**src/rtl/pipe_perf_monitor_pkg.sv**
```systemverilog
// perf_pkg: shared FSM encoding, read-select codes and overflow flag bit positions
package perf_pkg;
    typedef enum logic [1:0] {IDLE, RUN, DONE} state_e;
    localparam logic [2:0] SEL_CYC    = 3'd0;
    localparam logic [2:0] SEL_INSN   = 3'd1;
    localparam logic [2:0] SEL_CTRL   = 3'd2;
    localparam logic [2:0] SEL_MISP   = 3'd3;
    localparam logic [2:0] SEL_STREAK = 3'd4;
    localparam logic [2:0] SEL_STAT   = 3'd5;
    localparam logic [2:0] SEL_PC     = 3'd6;
    localparam int OVF_CYC  = 0;
    localparam int OVF_INSN = 1;
    localparam int OVF_CTRL = 2;
    localparam int OVF_MISP = 3;
endpackage

```
**src/rtl/pipe_perf_monitor_if.sv**
```systemverilog
// pipe_perf_monitor_if: core debug feed, measurement control and read port of the perf monitor
interface pipe_perf_monitor_if #(
    parameter int CNT_W = 32,
    parameter int WIN_W = 16,
    parameter int PC_W  = 32
);
    logic             i_insn_vld;
    logic             i_ctrl;
    logic             i_mispred;
    logic [PC_W-1:0]  i_pc_debug;
    logic             i_start;
    logic             i_stop;
    logic             i_clear;
    logic [WIN_W-1:0] i_win_len;
    logic             i_rd_req;
    logic [2:0]       i_rd_sel;
    logic [CNT_W-1:0] o_rd_data;
    logic             o_rd_vld;
    logic             o_busy;
    logic             o_win_done;
    logic             o_hang;
    logic [PC_W-1:0]  o_last_pc;
    logic [3:0]       o_ovf;
    modport master (
        output i_insn_vld, i_ctrl, i_mispred, i_pc_debug, i_start, i_stop, i_clear, i_win_len, i_rd_req, i_rd_sel,
        input  o_rd_data, o_rd_vld, o_busy, o_win_done, o_hang, o_last_pc, o_ovf
    );
    modport slave (
        input  i_insn_vld, i_ctrl, i_mispred, i_pc_debug, i_start, i_stop, i_clear, i_win_len, i_rd_req, i_rd_sel,
        output o_rd_data, o_rd_vld, o_busy, o_win_done, o_hang, o_last_pc, o_ovf
    );
endinterface

```
**src/rtl/pipe_perf_monitor_sat_counter.sv**
```systemverilog
// perf_sat_counter: saturating up-counter with a sticky overflow flag
module perf_sat_counter #(
    parameter int W = 32
) (
    input  logic         i_clk,
    input  logic         i_reset,
    input  logic         i_clr,
    input  logic         i_inc,
    output logic [W-1:0] o_cnt,
    output logic         o_ovf
);
    logic [W-1:0] cnt_q;
    logic         ovf_q;
    logic         at_max;
    assign at_max = &cnt_q;
    assign o_cnt  = cnt_q;
    assign o_ovf  = ovf_q;
    // clear beats increment; an increment at full scale holds the count and raises the flag
    always_ff @(posedge i_clk) begin
        if (!i_reset || i_clr) begin
            cnt_q <= '0;
            ovf_q <= 1'b0;
        end else if (i_inc) begin
            cnt_q <= at_max ? cnt_q : cnt_q + 1'b1;
            ovf_q <= ovf_q | at_max;
        end
    end
endmodule

```
**src/rtl/pipe_perf_monitor.sv**
```systemverilog
// pipe_perf_monitor: windowed cycle/retire/branch/mispredict counters with hang watch; PERF_STREAK_EN adds max correct-prediction streak
module pipe_perf_monitor
    import perf_pkg::*;
#(
    parameter int CNT_W       = 32,
    parameter int WIN_W       = 16,
    parameter int HANG_CYCLES = 1024,
    parameter int PC_W        = 32
) (
    input logic                i_clk,
    input logic                i_reset,
    pipe_perf_monitor_if.slave bus
);
    localparam int HW = $clog2(HANG_CYCLES + 1);
    localparam int MW = (CNT_W > WIN_W ? CNT_W : WIN_W) + 1;
    state_e           state_q, state_d;
    logic [WIN_W-1:0] win_len_q;
    logic [HW-1:0]    hang_cnt_q;
    logic             hang_q, win_done_q, rd_vld_q;
    logic [PC_W-1:0]  last_pc_q;
    logic [CNT_W-1:0] rd_data_q, rd_data_d;
    logic [CNT_W-1:0] cyc, insn, ctrl, misp, streak_max;
    logic [3:0]       ovf;
    logic             run, start_acc, clr_all, cnt_en, ev_insn, ev_ctrl, ev_misp, win_hit;
    assign run       = state_q == RUN;
    assign start_acc = !bus.i_clear && !run && bus.i_start;
    assign clr_all   = bus.i_clear || start_acc;
    assign cnt_en    = run && !bus.i_clear && !bus.i_stop;
    assign ev_insn   = cnt_en && bus.i_insn_vld;
    assign ev_ctrl   = ev_insn && bus.i_ctrl;
    assign ev_misp   = ev_ctrl && bus.i_mispred;
    assign win_hit   = cnt_en && win_len_q != '0 && MW'(cyc) + MW'(1) == MW'(win_len_q);
    perf_sat_counter #(.W(CNT_W)) u_cyc  (.i_clk(i_clk), .i_reset(i_reset), .i_clr(clr_all), .i_inc(cnt_en),  .o_cnt(cyc),  .o_ovf(ovf[OVF_CYC]));
    perf_sat_counter #(.W(CNT_W)) u_insn (.i_clk(i_clk), .i_reset(i_reset), .i_clr(clr_all), .i_inc(ev_insn), .o_cnt(insn), .o_ovf(ovf[OVF_INSN]));
    perf_sat_counter #(.W(CNT_W)) u_ctrl (.i_clk(i_clk), .i_reset(i_reset), .i_clr(clr_all), .i_inc(ev_ctrl), .o_cnt(ctrl), .o_ovf(ovf[OVF_CTRL]));
    perf_sat_counter #(.W(CNT_W)) u_misp (.i_clk(i_clk), .i_reset(i_reset), .i_clr(clr_all), .i_inc(ev_misp), .o_cnt(misp), .o_ovf(ovf[OVF_MISP]));
`ifdef PERF_STREAK_EN
    logic [CNT_W-1:0] streak_run;
    logic             streak_inc, run_ovf_unused, max_ovf_unused;
    assign streak_inc = ev_ctrl && !bus.i_mispred;
    perf_sat_counter #(.W(CNT_W)) u_streak_run (.i_clk(i_clk), .i_reset(i_reset), .i_clr(clr_all || ev_misp), .i_inc(streak_inc),
                                                .o_cnt(streak_run), .o_ovf(run_ovf_unused));
    // the running streak climbs by one, so the max moves only while the two are equal
    perf_sat_counter #(.W(CNT_W)) u_streak_max (.i_clk(i_clk), .i_reset(i_reset), .i_clr(clr_all),
                                                .i_inc(streak_inc && streak_run == streak_max),
                                                .o_cnt(streak_max), .o_ovf(max_ovf_unused));
`else
    assign streak_max = '0;
`endif
    // next state: clear beats stop beats start; stop or window expiry end a run
    always_comb begin
        state_d = state_q;
        if (bus.i_clear) state_d = IDLE;
        else if (start_acc) state_d = RUN;
        else if (run && (bus.i_stop || win_hit)) state_d = DONE;
    end
    // state, window length, hang watch, last retired PC and expiry pulse
    always_ff @(posedge i_clk) begin
        if (!i_reset) begin
            state_q    <= IDLE;
            win_len_q  <= '0;
            hang_cnt_q <= '0;
            hang_q     <= 1'b0;
            win_done_q <= 1'b0;
            last_pc_q  <= '0;
        end else begin
            state_q    <= state_d;
            win_done_q <= win_hit;
            if (start_acc) win_len_q <= bus.i_win_len;
            if (clr_all) begin
                hang_cnt_q <= '0;
                hang_q     <= 1'b0;
            end else if (cnt_en) begin
                hang_cnt_q <= bus.i_insn_vld ? '0 : hang_cnt_q == HW'(HANG_CYCLES) ? hang_cnt_q : hang_cnt_q + 1'b1;
                hang_q     <= hang_q | (!bus.i_insn_vld && hang_cnt_q == HW'(HANG_CYCLES - 1));
            end
            if (bus.i_clear) last_pc_q <= '0;
            else if (ev_insn) last_pc_q <= bus.i_pc_debug;
        end
    end
    // read mux over register contents before the sampling edge
    always_comb begin
        rd_data_d = '0;
        case (bus.i_rd_sel)
            SEL_CYC:    rd_data_d = cyc;
            SEL_INSN:   rd_data_d = insn;
            SEL_CTRL:   rd_data_d = ctrl;
            SEL_MISP:   rd_data_d = misp;
            SEL_STREAK: rd_data_d = streak_max;
            SEL_STAT:   rd_data_d = CNT_W'({hang_q, ovf});
            SEL_PC:     rd_data_d = CNT_W'(last_pc_q);
            default:    rd_data_d = '0;
        endcase
    end
    // registered read port: one result per request, data held between reads
    always_ff @(posedge i_clk) begin
        if (!i_reset) begin
            rd_vld_q  <= 1'b0;
            rd_data_q <= '0;
        end else begin
            rd_vld_q <= bus.i_rd_req;
            if (bus.i_rd_req) rd_data_q <= rd_data_d;
        end
    end
    assign bus.o_rd_data  = rd_data_q;
    assign bus.o_rd_vld   = rd_vld_q;
    assign bus.o_busy     = run;
    assign bus.o_win_done = win_done_q;
    assign bus.o_hang     = hang_q;
    assign bus.o_last_pc  = last_pc_q;
    assign bus.o_ovf      = ovf;
endmodule

```
**src/flat_wrapper.sv**
```systemverilog
// flat-port wrapper written by rule: the top's interface ports become plain ports
module pipe_perf_monitor_flat import perf_pkg::*;
#(
    parameter int CNT_W       = 32,
    parameter int WIN_W       = 16,
    parameter int HANG_CYCLES = 1024,
    parameter int PC_W        = 32
)
  (i_clk, i_reset, bus_i_insn_vld, bus_i_ctrl, bus_i_mispred, bus_i_pc_debug, bus_i_start, bus_i_stop, bus_i_clear, bus_i_win_len, bus_i_rd_req, bus_i_rd_sel, bus_o_rd_data, bus_o_rd_vld, bus_o_busy, bus_o_win_done, bus_o_hang, bus_o_last_pc, bus_o_ovf);
  pipe_perf_monitor_if #(.CNT_W(CNT_W), .WIN_W(WIN_W), .PC_W(PC_W)) bus_i ();
  input logic i_clk;
  input logic i_reset;
  input wire logic [$bits(bus_i.i_insn_vld)-1:0] bus_i_insn_vld;
  input wire logic [$bits(bus_i.i_ctrl)-1:0] bus_i_ctrl;
  input wire logic [$bits(bus_i.i_mispred)-1:0] bus_i_mispred;
  input wire logic [$bits(bus_i.i_pc_debug)-1:0] bus_i_pc_debug;
  input wire logic [$bits(bus_i.i_start)-1:0] bus_i_start;
  input wire logic [$bits(bus_i.i_stop)-1:0] bus_i_stop;
  input wire logic [$bits(bus_i.i_clear)-1:0] bus_i_clear;
  input wire logic [$bits(bus_i.i_win_len)-1:0] bus_i_win_len;
  input wire logic [$bits(bus_i.i_rd_req)-1:0] bus_i_rd_req;
  input wire logic [$bits(bus_i.i_rd_sel)-1:0] bus_i_rd_sel;
  output wire logic [$bits(bus_i.o_rd_data)-1:0] bus_o_rd_data;
  output wire logic [$bits(bus_i.o_rd_vld)-1:0] bus_o_rd_vld;
  output wire logic [$bits(bus_i.o_busy)-1:0] bus_o_busy;
  output wire logic [$bits(bus_i.o_win_done)-1:0] bus_o_win_done;
  output wire logic [$bits(bus_i.o_hang)-1:0] bus_o_hang;
  output wire logic [$bits(bus_i.o_last_pc)-1:0] bus_o_last_pc;
  output wire logic [$bits(bus_i.o_ovf)-1:0] bus_o_ovf;
  assign bus_i.i_insn_vld = bus_i_insn_vld;
  assign bus_i.i_ctrl = bus_i_ctrl;
  assign bus_i.i_mispred = bus_i_mispred;
  assign bus_i.i_pc_debug = bus_i_pc_debug;
  assign bus_i.i_start = bus_i_start;
  assign bus_i.i_stop = bus_i_stop;
  assign bus_i.i_clear = bus_i_clear;
  assign bus_i.i_win_len = bus_i_win_len;
  assign bus_i.i_rd_req = bus_i_rd_req;
  assign bus_i.i_rd_sel = bus_i_rd_sel;
  assign bus_o_rd_data = bus_i.o_rd_data;
  assign bus_o_rd_vld = bus_i.o_rd_vld;
  assign bus_o_busy = bus_i.o_busy;
  assign bus_o_win_done = bus_i.o_win_done;
  assign bus_o_hang = bus_i.o_hang;
  assign bus_o_last_pc = bus_i.o_last_pc;
  assign bus_o_ovf = bus_i.o_ovf;
  pipe_perf_monitor #(.CNT_W(CNT_W), .WIN_W(WIN_W), .HANG_CYCLES(HANG_CYCLES), .PC_W(PC_W)) u_core (.i_clk(i_clk), .i_reset(i_reset), .bus(bus_i));
endmodule
```
**config.mk**
```make
export PLATFORM = ihp-sg13g2
export DESIGN_NAME = pipe_perf_monitor_flat
export DESIGN_NICKNAME = d
export VERILOG_FILES = /design/src/rtl/pipe_perf_monitor_pkg.sv /design/src/rtl/pipe_perf_monitor_if.sv /design/src/rtl/pipe_perf_monitor_sat_counter.sv /design/src/rtl/pipe_perf_monitor.sv /design/src/flat_wrapper.sv
export SDC_FILE = /design/constraint.sdc
export NUM_CORES = 1
export LEC_CHECK = 0
export BUFFER_PORTS_ARGS = -buffer_cell sg13g2_buf_2
export CORE_MARGIN = 25
export CORE_UTILIZATION = 60
export CTS_CLUSTER_DIAMETER = 60
export DETAILED_ROUTE_END_ITERATION = 7
export PLACE_DENSITY = 0.83
export SYNTH_ARGS = -nofsm -noshare
export SYNTH_HDL_FRONTEND = slang
export SYNTH_SLANG_ARGS = --single-unit
```
**constraint.sdc**
```tcl
create_clock -name i_clk -period 2.15 [get_ports i_clk]
set_input_delay 0.43 -clock i_clk [delete_from_list [all_inputs] [get_ports i_clk]]
set_output_delay 0.43 -clock i_clk [all_outputs]
set_load 0.02 [all_outputs]
```
==> summary.txt <==
Routing
  • Via count: roughly 12000
  • 1st-pass router iterations: 5
  • Final ANT Viol Nets: 0
  • # DRC: 0
  • Wirelength per Cell: 26.2 µm
  • DRT iter0 DRCs: 768
  • Drt total wl: 50.3 mm
  • Via/cell ratio: 6.01

Clocking
  • H-tree levels: 3
  • CTS resizes: 0
  • Post CTS Setup Buffer Count: 0
  • Total CTS buffers: 41
  • Worst skew pair latency: between 200 and 300 ps
  • CTS sink cnt: ~230
  • Number of buffers added to fix hold violations after cts: 0
  • Root Buffer: buf_8
  • Reg clk slew, reported paths: about 20 ps
  • TritonCTS clock tree: done
  • Max clock buf depth: 3

Global route
  • Largest net degree at the start of global routing: 9
  • Overflow left after global routing: 0
  • First-pass GRT wire length: 76.7 mm
  • Number of global-route vias before repair: 11200
  • Overall Global Routing Usage: 10.5%
  • Initial antenna violation count: 0

Power and ir drop
  • Net switching power: approximately 1.6 mW
  • Sequential Power Share: 57.6%
  • Power Total: between 10 and 15 mW
  • Clock power frac: 38.5%
  • Internal power: 8.53 mW
  • Sw frac: 15.6%
  • P per Cell Area: approximately 360 nW/µm²
  • VDD IR max: 0.0127 V
  • Static Leakage: around 800 nW
  • Comb pwr share: roughly 4%

Synthesis
  • Syn Inst Count: 1520
  • Post-synthesis mux area share: 4.62%
  • Count leader, synth: nor2_1
  • Primary FF master, synth: dfrbpq_1
  • Compound-Gate Fraction of Synth Area: approximately 8.6%
  • Synthesized area per cell: 15.6 µm²
  • Register area share after synthesis: approximately 47%
  • Synth warn: 1
  • Synth unique cells: 34
  • Largest family of logic cells by synthesized area: simple AND/OR/NAND/NOR gates
  • Synth area leader: dfrbpq_1
  • Yosys reg bits: 228
  • Area share of the largest cell type after synthesis: a little under half
  • Simple-gate area share of the yosys netlist: 25.7%
  • Post-Syn Area: 23700 µm²
  • Xor and xnor area share after synthesis: 8.31%
  • Largest cells by area after synthesis: dfrbpq_1, nor2_1, a21oi_1
  • Synth cell count leaders: nor2_1, dfrbpq_1, nand2_1

Timing
  • Fmax: 0.495 GHz
  • Period utilization: a little over nine tenths
  • Final Skew: approximately 8.4 ps
  • Setup TNS: 0 ps
  • Hold slack final: 305 ps
  • Max_slew headroom: a little over four fifths
  • Slew Limit Fails: 0
  • Final setup violation count: 0
  • Slew at the pin with the worst max-slew slack: between 400 and 500 ps
  • Final min period: about 2000 ps
  • RSZ-0062 raised after global routing: no
  • Final hold vios: 0
  • Max-fanout violation count: 0

Worst setup path
  • RR Endpoint: u_core.state_q[1]$_SDFFE_PP0P_
  • Critical Path End Type: flip-flop
  • WS Path Type: flip-flop to flip-flop
  • Startpoint types: flip-flop
  • Slowest-stage cell, CP: nor4_1
  • Largest delay contributor family on the critical path: simple AND/OR/NAND/NOR gates
  • Worst path bufs/invs: 1
  • Crit path largest cell delay: between 300 and 400 ps
  • CP Data Required Time: about 2300 ps
  • Max Fanout on Critical Path: 8
  • FF-to-FF Start: u_core.u_cyc.o_cnt[1]$_SDFFE_PP0P_
  • Flop2flop setup slack: 130 ps
  • Reg2Reg Depth: 8
  • Crit path cell chain: nand3_1 > buf_1 > nor4_1 > nand4_1 > and2_1 > a22oi_1 > and4_1 > a21o_1
  • Crit path arrival time: around 2200 ps

Die
  • Die Y: 249 µm
  • Core area: 39000 µm²
  • IO Pins: between 100 and 150
  • Die ar.: between 60000 and 70000 µm²
  • Die width: 249 µm
  • Row cnt: 52
  • Taps Inserted: 0
  • Starting Density: 60.9%

Hold path
  • Hold depth: 2
  • Hold wc startpoint: u_core.u_insn.o_cnt[23]$_SDFFE_PP0P_
  • Hold Path Class: flip-flop to flip-flop
  • Hold Path End: u_core.u_insn.o_cnt[23]$_SDFFE_PP0P_

Layout
  • Final Core Density: 72.4%
  • Share of cells above drive strength 1: 10.0%
  • Fillers: 1778
  • Final Non-Filler Cells: 1920
  • Ant diodes: 0
  • Nets: 1970
  • P&R area growth vs syn: 18.8%

Placed design
  • Routability cong.: 0.544
  • Inst Count DP: between 1500 and 2000
  • Port Buffer Count: 131
  • Post-DP HPWL: 40.3 mm

Flow run
  • Max-cap viol count: 0

Run status
  • Status: completed
[per-layer routing]
metal   share of wire, %  wire length [µm]  global-route usage, %  vias to the layer above
Metal3                41             20800                   15.4                      404
Metal2                53             26600                   27.5                     5230
Metal4               5.6              2830                  0.574                        8
Metal5             0.080                40                      0                        -
Metal1                 -                 -                      -                     5897
[registers in the layout, indices dropped and copies added, names as in the netlist]
register and cells:
u_core.u_ctrl.o_cnt 32, u_core.bus.o_hang 1, u_core.bus.o_rd_data 32, u_core.u_cyc.o_ovf 1
u_core.u_misp.o_ovf 1, u_core.bus.o_rd_vld 1, u_core.u_misp.o_cnt 32, u_core.bus.o_last_pc 32
u_core.bus.o_win_done 1, u_core.u_insn.o_cnt 32, u_core.u_cyc.o_cnt 32, u_core.u_ctrl.o_ovf 1
u_core.state_q 2, u_core.u_insn.o_ovf 1, u_core.win_len_q 16, u_core.hang_cnt_q 11
[worst min-delay path, cell delays in order (launching register included)]
cell	delay, ps
dfrbpq_1	190
a21oi_1	50
nor2b_1	40
[cell families (layout without fill, tap and decap cells)]
logic type / after synthesis / after routing
flip-flops: 228 / 228
buffers and inverters: 180 / 353
multiplexers: 56 / 56
other: 1 / 228
AND/OR/NAND/NOR: 706 / 706
AO/OA/AOI/OAI: 213 / 213
XOR/XNOR: 136 / 136
[per-stage QoR]
| step | instance area, µm² | worst slack [ps] |
|---|---|---|
| 2_1_floorplan | 25400 | 453 |
| 3_5_place_dp | 26400 | 83.7 |
| 3_3_place_gp | 26400 | 138 |
| 5_1_grt | 28200 | 35.9 |
| 6_report | 28200 | 129 |
| 4_1_cts | 28200 | 197 |
[worst max-delay path by stage]
stage	startpoint	end	slack [ps]	depth (start not counted)
5_1_grt	u_core.u_cyc.o_cnt[1]$_SDFFE_PP0P_	u_core.state_q[1]$_SDFFE_PP0P_	40	8
3_3_place_gp	bus_i_clear	u_core.u_ctrl.o_cnt[20]$_SDFFE_PP0P_	140	8
2_1_floorplan	bus_i_clear	u_core.u_misp.o_cnt[27]$_SDFFE_PP0P_	450	10
6_report	u_core.u_cyc.o_cnt[1]$_SDFFE_PP0P_	u_core.state_q[1]$_SDFFE_PP0P_	130	8
4_1_cts	u_core.u_cyc.o_cnt[1]$_SDFFE_PP0P_	u_core.state_q[1]$_SDFFE_PP0P_	200	8
3_5_place_dp	bus_i_clear	u_core.u_ctrl.o_cnt[20]$_SDFFE_PP0P_	80	8
[placed cells by master, fill, tap and decap left out]
master    synthesis  layout
or4_1             7       7
a21o_1            4       4
tiehi             1     228
mux2_1           52      52
nand2_2           1       1
nor2_1          236     236
buf_8             0      12
nand2b_1         11      11
inv_1            37      42
nor3_1           29      29
a22oi_1          34      34
nor3_2            2       2
inv_4             0       1
nor4_1           28      28
and3_1           15      15
nand3_1          71      71
nor2_2            1       1
nand3b_1          5       5
and2_1           49      49
o21ai_1          44      44
nor4_2            2       2
buf_4            10       1
or3_1             5       5
nor2b_1          19      19
buf_1           116     125
inv_2             0       3
buf_16            0      32
mux4_1            4       4
nand2_1         152     152
buf_2            17     137
dfrbpq_1        228     228
xor2_1           75      75
or2_1             4       4
and4_1           16      16
nand4_1          53      53
a221oi_1          7       7
a21oi_1         124     124
xnor2_1          61      61
[power by group through the flow]
stage                     clock network [mW]  logic, mW  registers [mW]
after floorplan                            0      0.234            5.87
after global placement                     0      0.373            5.87
after detailed placement                   0      0.380            5.87
after CTS                               3.91      0.383            5.82
after global routing                    4.07      0.434            5.82
final                                   3.89      0.392            5.82
[area by class of cell]
cell class	instances	area, µm²	share of cell area, %
Clock buffer	44	1730	6.15
Inverter	37	201	0.714
Clock inverter	9	59.9	0.212
Timing Repair Buffer	263	2160	7.67
Tie cell	228	1650	5.87
Multi-Input combinational cell	1111	11200	39.8
Sequential cell	228	11200	39.6
(Power assumes the default switching activity.)
